### src/rtl/uart_pkg.sv
// Shared UART definitions: state encoding, frame geometry and the slot-to-data-bit
// mapping that keeps the transmitter and the receiver in step.
package uart_pkg;

    localparam int FRAME_SLOTS          = 10;
    localparam int DATA_BITS            = 8;
    localparam int DEFAULT_CLKS_PER_BIT = 5220;

    typedef enum logic [2:0] {
        ST_IDLE,
        ST_HS_ACK,
        ST_START,
        ST_DATA,
        ST_STOP
    } tx_state_e;

    // Data-phase slot index (0..7, i.e. frame slots 1..8) -> data bit it carries.
    // Slots 1..7 carry data[1]..data[7]; the last data slot carries data[0].
    function automatic logic [2:0] slot_data_bit(input logic [2:0] slot_idx);
        return slot_idx + 3'd1;
    endfunction

    // Reorder a byte so that bit i is the value for data-phase slot i.
    function automatic logic [DATA_BITS-1:0] serial_order(input logic [DATA_BITS-1:0] b);
        logic [DATA_BITS-1:0] r;
        r = '0;
        for (int i = 0; i < DATA_BITS; i++) begin
            r[i] = b[slot_data_bit(3'(i))];
        end
        return r;
    endfunction

endpackage

### src/rtl/baud_divider.sv
// Bit-slot timer: counts 0..CLKS_PER_BIT-1 and pulses slot_done on the terminal
// count, wrapping to 0. sync_clr holds the counter at 0 while no frame is active.
module baud_divider
    import uart_pkg::*;
#(
    parameter int CLKS_PER_BIT = DEFAULT_CLKS_PER_BIT
) (
    input  logic clk,
    input  logic clr,
    input  logic sync_clr,
    output logic slot_done
);

    localparam int CW = $clog2(CLKS_PER_BIT);
    localparam logic [CW-1:0] TERMINAL = CW'(CLKS_PER_BIT - 1);

    logic [CW-1:0] cnt_q;
    logic [CW-1:0] cnt_d;

    // Next count: clear, wrap on terminal count, else increment.
    always_comb begin
        if (sync_clr || (cnt_q == TERMINAL)) begin
            cnt_d = '0;
        end else begin
            cnt_d = cnt_q + CW'(1);
        end
    end

    assign slot_done = !sync_clr && (cnt_q == TERMINAL);

    // Counter register with asynchronous clear.
    always_ff @(posedge clk or negedge clr) begin
        if (!clr) begin
            cnt_q <= '0;
        end else begin
            // NOTE: sequential state uses non-blocking assignment so every flop
            // samples the pre-edge values, independent of block ordering.
            cnt_q <= cnt_d;
        end
    end

endmodule

### src/rtl/transmitter.sv
// UART transmitter: accepts one byte per four-phase req/ack handshake and sends a
// 10-slot frame (start, 8 data slots in receiver order, stop) on a registered xmit.
module transmitter
    import uart_pkg::*;
#(
    parameter int CLKS_PER_BIT = DEFAULT_CLKS_PER_BIT
) (
    input  logic       clk,
    input  logic       clr,
    input  logic       req,
    input  logic [7:0] data,
    output logic       ack,
    output logic       busy,
    output logic       xmit
);

    tx_state_e            state_q, state_d;
    logic [DATA_BITS-1:0] shift_q, shift_d;
    logic [2:0]           slot_q, slot_d;
    logic                 ack_q, ack_d;
    logic                 busy_q, busy_d;
    logic                 xmit_q, xmit_d;
    logic                 slot_done;
    logic                 div_clr;

    // Slot timer only runs while a frame is on the line.
    assign div_clr = (state_q == ST_IDLE) || (state_q == ST_HS_ACK);

    baud_divider #(
        .CLKS_PER_BIT(CLKS_PER_BIT)
    ) u_baud_divider (
        .clk      (clk),
        .clr      (clr),
        .sync_clr (div_clr),
        .slot_done(slot_done)
    );

    // Next-state logic for handshake, framing and shift register.
    always_comb begin
        // NOTE: every variable gets its hold value first, so no path through
        // the case statement can leave one unassigned and infer a latch.
        state_d = state_q;
        shift_d = shift_q;
        slot_d  = slot_q;
        ack_d   = ack_q;
        busy_d  = busy_q;
        xmit_d  = xmit_q;
        unique case (state_q)
            ST_IDLE: begin
                if (req) begin
                    shift_d = serial_order(data);
                    ack_d   = 1'b1;
                    busy_d  = 1'b1;
                    state_d = ST_HS_ACK;
                end
            end
            ST_HS_ACK: begin
                if (!req) begin
                    ack_d   = 1'b0;
                    xmit_d  = 1'b0;
                    state_d = ST_START;
                end
            end
            ST_START: begin
                if (slot_done) begin
                    xmit_d  = shift_q[0];
                    shift_d = {1'b0, shift_q[DATA_BITS-1:1]};
                    slot_d  = 3'd0;
                    state_d = ST_DATA;
                end
            end
            ST_DATA: begin
                if (slot_done) begin
                    if (slot_q == 3'd7) begin
                        xmit_d  = 1'b1;
                        state_d = ST_STOP;
                    end else begin
                        xmit_d  = shift_q[0];
                        shift_d = {1'b0, shift_q[DATA_BITS-1:1]};
                        slot_d  = slot_q + 3'd1;
                    end
                end
            end
            ST_STOP: begin
                if (slot_done) begin
                    busy_d  = 1'b0;
                    state_d = ST_IDLE;
                end
            end
            default: begin
                state_d = ST_IDLE;
            end
        endcase
    end

    // State and registered outputs; reset drives the line idle-high at once.
    always_ff @(posedge clk or negedge clr) begin
        if (!clr) begin
            state_q <= ST_IDLE;
            shift_q <= '0;
            slot_q  <= '0;
            ack_q   <= 1'b0;
            busy_q  <= 1'b0;
            xmit_q  <= 1'b1;
        end else begin
            state_q <= state_d;
            shift_q <= shift_d;
            slot_q  <= slot_d;
            ack_q   <= ack_d;
            busy_q  <= busy_d;
            xmit_q  <= xmit_d;
        end
    end

    assign ack  = ack_q;
    assign busy = busy_q;
    assign xmit = xmit_q;

endmodule
### config.mk
export PLATFORM = ihp-sg13g2
export DESIGN_NAME = transmitter
export DESIGN_NICKNAME = d
export VERILOG_FILES = /design/src/rtl/uart_pkg.sv /design/src/rtl/baud_divider.sv /design/src/rtl/transmitter.sv
export SDC_FILE = /design/constraint.sdc
export NUM_CORES = 1
export LEC_CHECK = 0
export ABC_AREA = 1
export BUFFER_PORTS_ARGS = -buffer_cell sg13g2_buf_4
export CAP_MARGIN = 25
export CORE_UTILIZATION = 45
export CTS_BUF_LIST = sg13g2_buf_8
export DETAILED_ROUTE_END_ITERATION = 8
export PLACE_DENSITY = 0.72
export SLEW_MARGIN = 20
export SYNTH_ARGS = -nofsm -noshare
export SYNTH_HDL_FRONTEND = slang
export SYNTH_HIERARCHICAL = 1
export SYNTH_SLANG_ARGS = --single-unit
### constraint.sdc
create_clock -name clk -period 2.05 [get_ports clk]
set_input_delay 0.41 -clock clk [delete_from_list [all_inputs] [get_ports clk]]
set_output_delay 0.41 -clock clk [all_outputs]
set_load 0.01 [all_outputs]
Yosys cells after proc, flatten, opt, wreduce, memory -nomap -nowiden
Index checks and enable logic that the tools add are counted.
W data, S select, Z words.
{ "word_totals": {"ff_bits": 30, "in_bits": 11, "out_inout_bits": 3, "word_cells": 63} }
{ "op_classes": {"n_addsub": 2, "eq_ne": 13, "muxes": 25, "reduce_logical": 16} }
{ "ops": {"columns": ["operator", "count"], "rows": [
  ["$mux W8", 4],
  ["$mux W3", 8],
  ["$pmux W8 S3", 1],
  ["$pmux W3 S5", 1],
  ["$ne A2 B2 Y1 const B", 7],
  ["$add A13 B1 Y13 const B", 1],
  ["$eq A13 B13 Y1 const B", 1],
  ["$mux W13", 1],
  ["$reduce_and A4 Y1", 2],
  ["$eq A3 B2 Y1 const B", 2],
  ["$eq A3 B3 Y1 const B", 2],
  ["$mux W1", 6],
  ["$pmux W3 S2", 1],
  ["$reduce_and A3 Y1", 2],
  ["$reduce_and A6 Y1", 1],
  ["$reduce_bool A2 Y1", 3],
  ["$reduce_bool A3 Y1", 2],
  ["$reduce_and A5 Y1", 1],
  ["$pmux W1 S2", 2],
  ["$add A3 B1 Y3 const B", 1],
  ["$eq A3 B1 Y1 const B", 1],
  ["$logic_not A3 Y1", 1],
  ["$pmux W1 S3", 1],
  ["$logic_or A1 B1 Y1", 2],
  ["2 further kinds", 2]
]} }

Logic depth before layout (Yosys ltp)
Gate-level depths: netlist of run 1.
{ "depth": {"depth_word": 6, "mapped_depth": 12, "ltp_nobuf": 12} }

Modules after synthesis
The synthesis of run 1 kept the hierarchy.
{ "by_module_without_submodules": {"columns": ["mod", "instances", "cells_each", "area_per_inst_um2", "seq_area_each_um2"], "rows": [
  ["transmitter", 1, 132, 1754.5, 832.8],
  ["baud_divider", 1, 71, 1108.6, 636.9]
]} }

Worst setup path before layout of run 1
Ideal clock, no wire load.
{ "synth_timing": {"kind": "reg-to-reg", "startpoint": "reg u_baud_divider.cnt_q[0]", "endpoint": "reg shift_q[0]", "setup_ps": 119, "t_arrival_ps": 1120, "required_ps": 1931, "slack_ps": 810, "path_stages_with_launch": 12, "path_buffers": 1, "synth_period_minus_slack_ps": 1240, "cell_sequence": "dfrbpq_1 -> nand2_2 -> nor4_1 -> nand2_1 -> nor2_1 -> inv_1 -> nand3_1 -> nor2b_1 -> buf_4 -> nand2_2 -> nand2_1 -> nand2_1"} }
{ "synth_via": {"elab_chain_len": 4, "elab_cells_between_ends": 5, "classes_between": "eq/ne: 3; reduce/logical: 2"} }
{ "synth_lines": {"columns": ["item", "line_no", "source"], "rows": [
  ["start: declaration", "baud_divider.sv:17", "logic [CW-1:0] cnt_q;"],
  ["start signal: assignment", "baud_divider.sv:38", "cnt_q <= cnt_d;"],
  ["$eq A13 B13 Y1 *", "baud_divider.sv:29", "assign slot_done = !sync_clr && (cnt_q == TERMINAL);"],
  ["$logic_and A1 B1 Y1 *", "baud_divider.sv:29", null],
  ["net slot_done", "transmitter.sv:23", "logic slot_done;"],
  ["$ne A2 B2 Y1 (no line)", null, null],
  ["$reduce_and A5 Y1 (no line) *", null, null],
  ["end signal: assignment", "transmitter.sv:107", "shift_q <= shift_d;"],
  ["end: declaration", "transmitter.sv:18", "logic [DATA_BITS-1:0] shift_q, shift_d;"]
]} }
Mark *: on every way through the listed nets, which the timed path passes. The rest lies on a longest branch.
A chain may end at the register's enable or synchronous reset.

Worst setup path in the final report of run 1
{ "layout_timing": {"startpoint": "reg u_baud_divider.cnt_q[0]", "endpoint": "reg shift_q[3]"} }
The elaborated chain is that of the path after synthesis.

==> results.md, run 1 <==
- Status: finished, final reports clean
- Setup TNS: 0 ns
- CTS tree: built
- Hold buffer count at cts: 0
- TritonCTS buffer count: 9
- WL per Instance: 17.6 um
- Rel. slew slack: 0.908
- H-tree depth: 3
- Core area: between 5000 and 6000 um^2
- Synthesized area per cell: approximately 14 um^2
- Length in cells of the worst reg-to-reg path: 10
- CP cell instances: nand2_2 -> nor4_1 -> nand2_1 -> nor2_1 -> inv_1 -> nand3_1 -> nor2b_1 -> buf_1 -> nand3_1 -> nand2_1
- Fill count: 347
- Reg power frac: 0.604
- Final net count: 245
- FMAX: 0.647 GHz
- Routed Metal4 length: 30 um
- Final Hold Vio Count: 0
- Worst EP arrival: around 1.6 ns
- Die Span X: 115 um
- Seq/Total Area, Yosys: 0.513
- Lkg Pwr: approximately 180 nW
- Cell variety after synth: 20
- CP Launch Point: u_baud_divider/cnt_q[0]
- Worst EP required: 2.10 ns
- Pint: 1.12 mW
- Starting Density: 0.478
- R2R Setup Slk: around 0.50 ns
- Global routing usage on Metal2: 0.119
- CTS resizes: 0
- Pin count of the biggest net entering global routing: 9
- Metal2 Wirelength: 2120 um
- FF+latch count, synth: 30
- Initial antenna violation count: 0
- N_taps: 0
- CP top delay family: simple AND/OR/NAND/NOR gates
- Commonest non-fill, non-tap cell in the layout: nand2_1
- Max-fanout violation count: 0
- Root buf cell: buf_8
- Post-route ant nets: 0
- Metal3 WL: 1960 um
- Clk Latency, worst-skew pair: 0.16 ns
- Syn_nets: 214
- Combinational Power Share: 0.020
- Clock skew: 0.00163 ns
- Mapped Area: 2860 um^2
- Routability congestion estimate: 0.471
- Minimum clock period: 1.55 ns
- Synth Instances: 203
- Nature of the critical path endpoint: flip-flop
- CP Depth: 10
- Die area: between 10,000 and 15,000 um^2
- Worst Path Buf+Inv: 2
- First-pass GRT wire length: 7080 um
- Worst hold path class: reg -> reg
- Max clock buf depth: 2
- Worst-Margin Slew: 0.232 ns
- Slowest CP cell: nor2b_1
- Metal3 Usage GRT: 0.0816
- Area growth syn-to-layout: 15.8%
- DRT Wirelength: 4110 um
- GR Util Metal4: 0
- RSZ-0062 raised after global routing: false
- Clock Power Share: 0.376
- N_diodes: 0
- Grt total ovfl: 0
- DIE HEIGHT: 115 um
- Vias in the first global route: roughly 1.3k
- Final period util: 0.754
- Psw: 0.176 mW
- Setup violators final: 0
- Max-slew violation count: 0
- Switching share of power: 0.136
- Pwr per Cell Area: slightly below 400 nW/um^2
- DRC: 0
- IO buf count: 13
- Most frequent cells in the layout: 49 x nand2_1, 30 x inv_1, 30 x dfrbpq_1
- VDD IR max: 4000 uV
- End of the critical path: shift_q[3]
- CP startpoint kind: flip-flop
- DR iter-0 viols: 66
- Initial DRT Pass Iterations: 4
- Hold path cells: 1
- CP Max Fanout: 5
- Clk pin slew, worst setup/hold paths: 0.02 ns
- Post-CTS setup buffer count: 0
- Yosys warns: 4
- HP Start: u_baud_divider/cnt_q[0]
- I/O pin cnt: 14
- RR Startpoint: u_baud_divider/cnt_q[0]
- Total power: 1.29 mW
- Via density: 5.56
- Layer with the highest usage: Metal2
- Final HPWL DP: roughly 3100 um
- Gr usage total: 0.0491
- CTS sink cnt: 30
- Max_cap viols: 0
- Row cnt: 20
- Reg-to-reg endpoint: shift_q[3]
- Vias: roughly 1.3k
- Share of post-route cells with drive strength above 1: 0.154
- Critical path type: reg -> reg
- Slowest stage delay, CP: 0.22 ns
==> worst min-delay path by stage <==
| stage | endpoint |
|---|---|
| after floorplan | u_baud_divider/cnt_q[0] |
| after global placement | u_baud_divider/cnt_q[0] |
| after detailed placement | u_baud_divider/cnt_q[0] |
| after CTS | u_baud_divider/cnt_q[0] |
| after global routing | u_baud_divider/cnt_q[0] |
| final | u_baud_divider/cnt_q[0] |
==> kinds of logic after synthesis <==
logic type	synth area share
simple gates	0.356
buf+inv	0.0703
flops	0.513
compound gates	0.0602
==> cell usage after synthesis <==
cell / count / area [um^2]
a21oi_1: 6 / 54.4
buf_2: 1 / 9.07
buf_4: 1 / 14.5
dfrbpq_1: 30 / 1470
inv_1: 28 / 152
inv_2: 1 / 7.26
inv_8: 1 / 18.1
nand2_1: 49 / 356
nand2_2: 6 / 65.3
nand2b_1: 1 / 9.07
nand3_1: 17 / 154
nand4_1: 2 / 21.8
nor2_1: 23 / 167
nor2_2: 3 / 32.7
nor2b_1: 5 / 45.4
nor2b_2: 1 / 12.7
nor3_1: 10 / 90.7
nor3_2: 2 / 32.7
nor4_1: 3 / 32.7
o21ai_1: 13 / 118
==> metal layers <==
layer / vias to the layer above / share of wire
Metal1: 729 / -
Metal2: 561 / 0.52
Metal3: 12 / 0.48
Metal4: 0 / 0.0073
Metal5: - / 0
==> power by group through the flow <==
stage	combinational [mW]	clock (mW)	sequential, mW
finish	0.0259	0.486	0.782
global route	0.0287	0.513	0.782
CTS	0.0262	0.492	0.782
detailed placement	0.0261	0	0.788
global placement	0.0262	0	0.788
floorplan	0.00546	0	0.789
==> area by class of cell <==
class                      count  area [um^2]  share of cell area
clock inverter                 2         10.9             0.00328
multi-input combinational    141         1190               0.359
clock buffer                   9          212              0.0640
sequential                    30         1470               0.443
timing repair buffer          22          254              0.0766
inverter                      30          178              0.0536
==> flip-flops by register name, summed over array words and instances, names as in the netlist <==
register / count
u_baud_divider/cnt_q: 13
shift_q: 8
slot_q: 3
state_q: 3
ack: 1
busy: 1
xmit: 1
==> metrics by stage <==
stage / hold WS (ns) / setup WS [ns] / utilization / std cells / area (um^2)
4_1_cts: 0.279 / 0.506 / 0.554 / 234 / 3320
2_1_floorplan: 0.252 / 0.810 / - / 203 / 2860
3_3_place_gp: 0.269 / 0.575 / 0.517 / 223 / 3090
3_5_place_dp: 0.273 / 0.529 / 0.517 / 223 / 3090
5_1_grt: 0.294 / 0.264 / 0.554 / 234 / 3320
6_report: 0.274 / 0.504 / 0.554 / 234 / 3320
Note: power is estimated with default switching activity, not from simulation.
==> inputs of run 2 (changes only) <==
==> constraint.sdc (replaced) <==
create_clock -name clk -period 1.48 [get_ports clk]
set_input_delay 0.296 -clock clk [delete_from_list [all_inputs] [get_ports clk]]
set_output_delay 0.296 -clock clk [all_outputs]
set_load 0.01 [all_outputs]
==> results.md, run 2 (synthesis results as in run 1) <==
- Max-slew violation count: 0
- IO buf count: 13
- N_diodes: 0
- Metal2 Wirelength: 2210 um
- Initial antenna violation count: 0
- Total power: 1.80 mW
- Pin count of the biggest net entering global routing: 9
- Grt total ovfl: 0
- Clock skew: 0.00276 ns
- Worst-Margin Slew: 0.236 ns
- Vias: 1,329
- Top sig layer: Metal4
- Die area: 13,200 um^2
- Placed cell area: about 3100 um^2
- DR iter-0 viols: 72
- Final Hold Vio Count: 0
- Clk pin slew, worst setup/hold paths: about 0.020 ns
- Worst hold path class: reg -> reg
- Max-fanout violation count: 0
- Total area of sequential cells: around 1500 um^2
- RSZ-0062 raised after global routing: false
- DRC: 0
- Critical path type: reg -> reg
- Most flop-heavy register: u_baud_divider/cnt_q
- Share of post-route cells with drive strength above 1: 0.172
- DRT Wirelength: ~4300 um
- Pwr per Cell Area: 533 nW/um^2
- Via density: ~5.6
- CTS sink cnt: 30
- Max reg flops: 13
- Routability congestion estimate: between 0.4 and 0.5
- Core area: between 5000 and 6000 um^2
- Post-route cell area: about 3400 um^2
- Post-CTS setup buffer count: 0
- Initial DRT Pass Iterations: 4
- I/O pin cnt: 14
- Lkg Pwr: 181 nW
- Minimum clock period: between 1 and 1.5 ns
- Row cnt: 20
- Slack of the critical path: 0.188 ns
- Setup violators final: 0
- Max_cap viols: 0
- Final HPWL DP: ~3300 um
- Vias in the first global route: 1,378
- Die Span X: 115 um
- Gr usage total: 0.0537
- CP Max Fanout: 8
- First-pass GRT wire length: 7560 um
- Top flop regs: u_baud_divider/cnt_q (13), shift_q (8)
- Worst slack, placed: slightly below 0.06 ns
- Post-route ant nets: 0
- Slowest stage delay, CP: 0.18 ns
- CTS tree: built
- CP cell instances: nor2_1 -> nand3_1 -> nor4_2 -> nand2_1 -> nor2_1 -> inv_1 -> nand3_1 -> nor2b_2 -> buf_2 -> nand3_1 -> nand2_1
- Worst EP required: ~1.5 ns
- WL per Instance: 18.2 um
- Cell mode on critical path: nand3_1
- H-tree depth: 3
- Area growth syn-to-layout: 17.9%
- Most frequent cells in the layout: 49 x nand2_1, 30 x inv_1, 30 x dfrbpq_1
- Slowest CP cell: dfrbpq_1
- Fill count: 336
- Nature of the critical path endpoint: flip-flop
- Root buf cell: buf_8
- TritonCTS buffer count: 9
- VDD IR max: 3930 uV
- Final net count: 249
- Worst EP arrival: approximately 1.3 ns
- Rel. slew slack: 0.906
- Multi-input gate area: roughly 1200 um^2
- Commonest non-fill, non-tap cell in the layout: nand2_1
- N_taps: 0
- Setup TNS: 0 ns
- DIE HEIGHT: 115 um
- Fin util: 0.564
- Status: finished, final reports clean
- Starting Density: 0.478
- Routed Metal4 length: around 49 um
- CP startpoint kind: flip-flop
- Clk Latency, worst-skew pair: 0.17 ns
- FMAX: 0.774 GHz
- Final period util: 0.873
- Max clock buf depth: 2
- Metal3 WL: 2070 um
run 2: cell type report:
cell class | instances | area share
clock buffer | 9 | 0.0629
inverter | 30 | 0.0527
sequential | 30 | 0.435
clock inverter | 2 | 0.00322
multi-input combinational | 141 | 0.362
timing repair buffer | 26 | 0.0844
run 2: layer usage:
| layer | global-route usage | vias to the layer above |
|---|---|---|
| Metal1 | - | 741 |
| Metal5 | 0 | - |
| Metal2 | 0.129 | 582 |
| Metal3 | 0.0900 | 6 |
| Metal4 | 0 | 0 |
run 2: repair_timing:
item                                    4_1_cts  5_1_grt
gates resized for setup                       0        5
endpoints found under the hold margin         0        0
endpoints found under the setup margin        0       11
hold buffers                                  0        0
run 2: path summary, 6_finish.rpt:
kind	start	cells after the start	slack [ns]	end
worst max-delay path	u_baud_divider/cnt_q[7]	11	0.19	shift_q[3]
worst min-delay path	u_baud_divider/cnt_q[0]	1	0.28	u_baud_divider/cnt_q[0]
min in group asynchronous	clr	1	0.33	shift_q[0]
max in group asynchronous	clr	2	0.87	u_baud_divider/cnt_q[12]
worst max register to register	u_baud_divider/cnt_q[7]	11	0.19	shift_q[3]
worst min register to register	u_baud_divider/cnt_q[0]	1	0.28	u_baud_divider/cnt_q[0]
run 2: where the power goes:
group / switching, mW / internal, mW / total [mW]
registers: 0 / 1.08 / 1.08
clock network: 0.232 / 0.449 / 0.681
logic: 0.0185 / 0.0182 / 0.0367
run 2: critical path: cells and delay by family (launching register included):
kind                   cells  cell delay (ns)
DFF                        1             0.18
buffers and inverters      2             0.20
and+or+nand+nor            9             0.78
run 2: stage by stage:
stage               std cells  hold slack [ns]
global placement          227            0.269
floorplan                 203            0.252
detailed placement        227            0.270
CTS                       238            0.277
global route              238            0.301
finish                    238            0.277
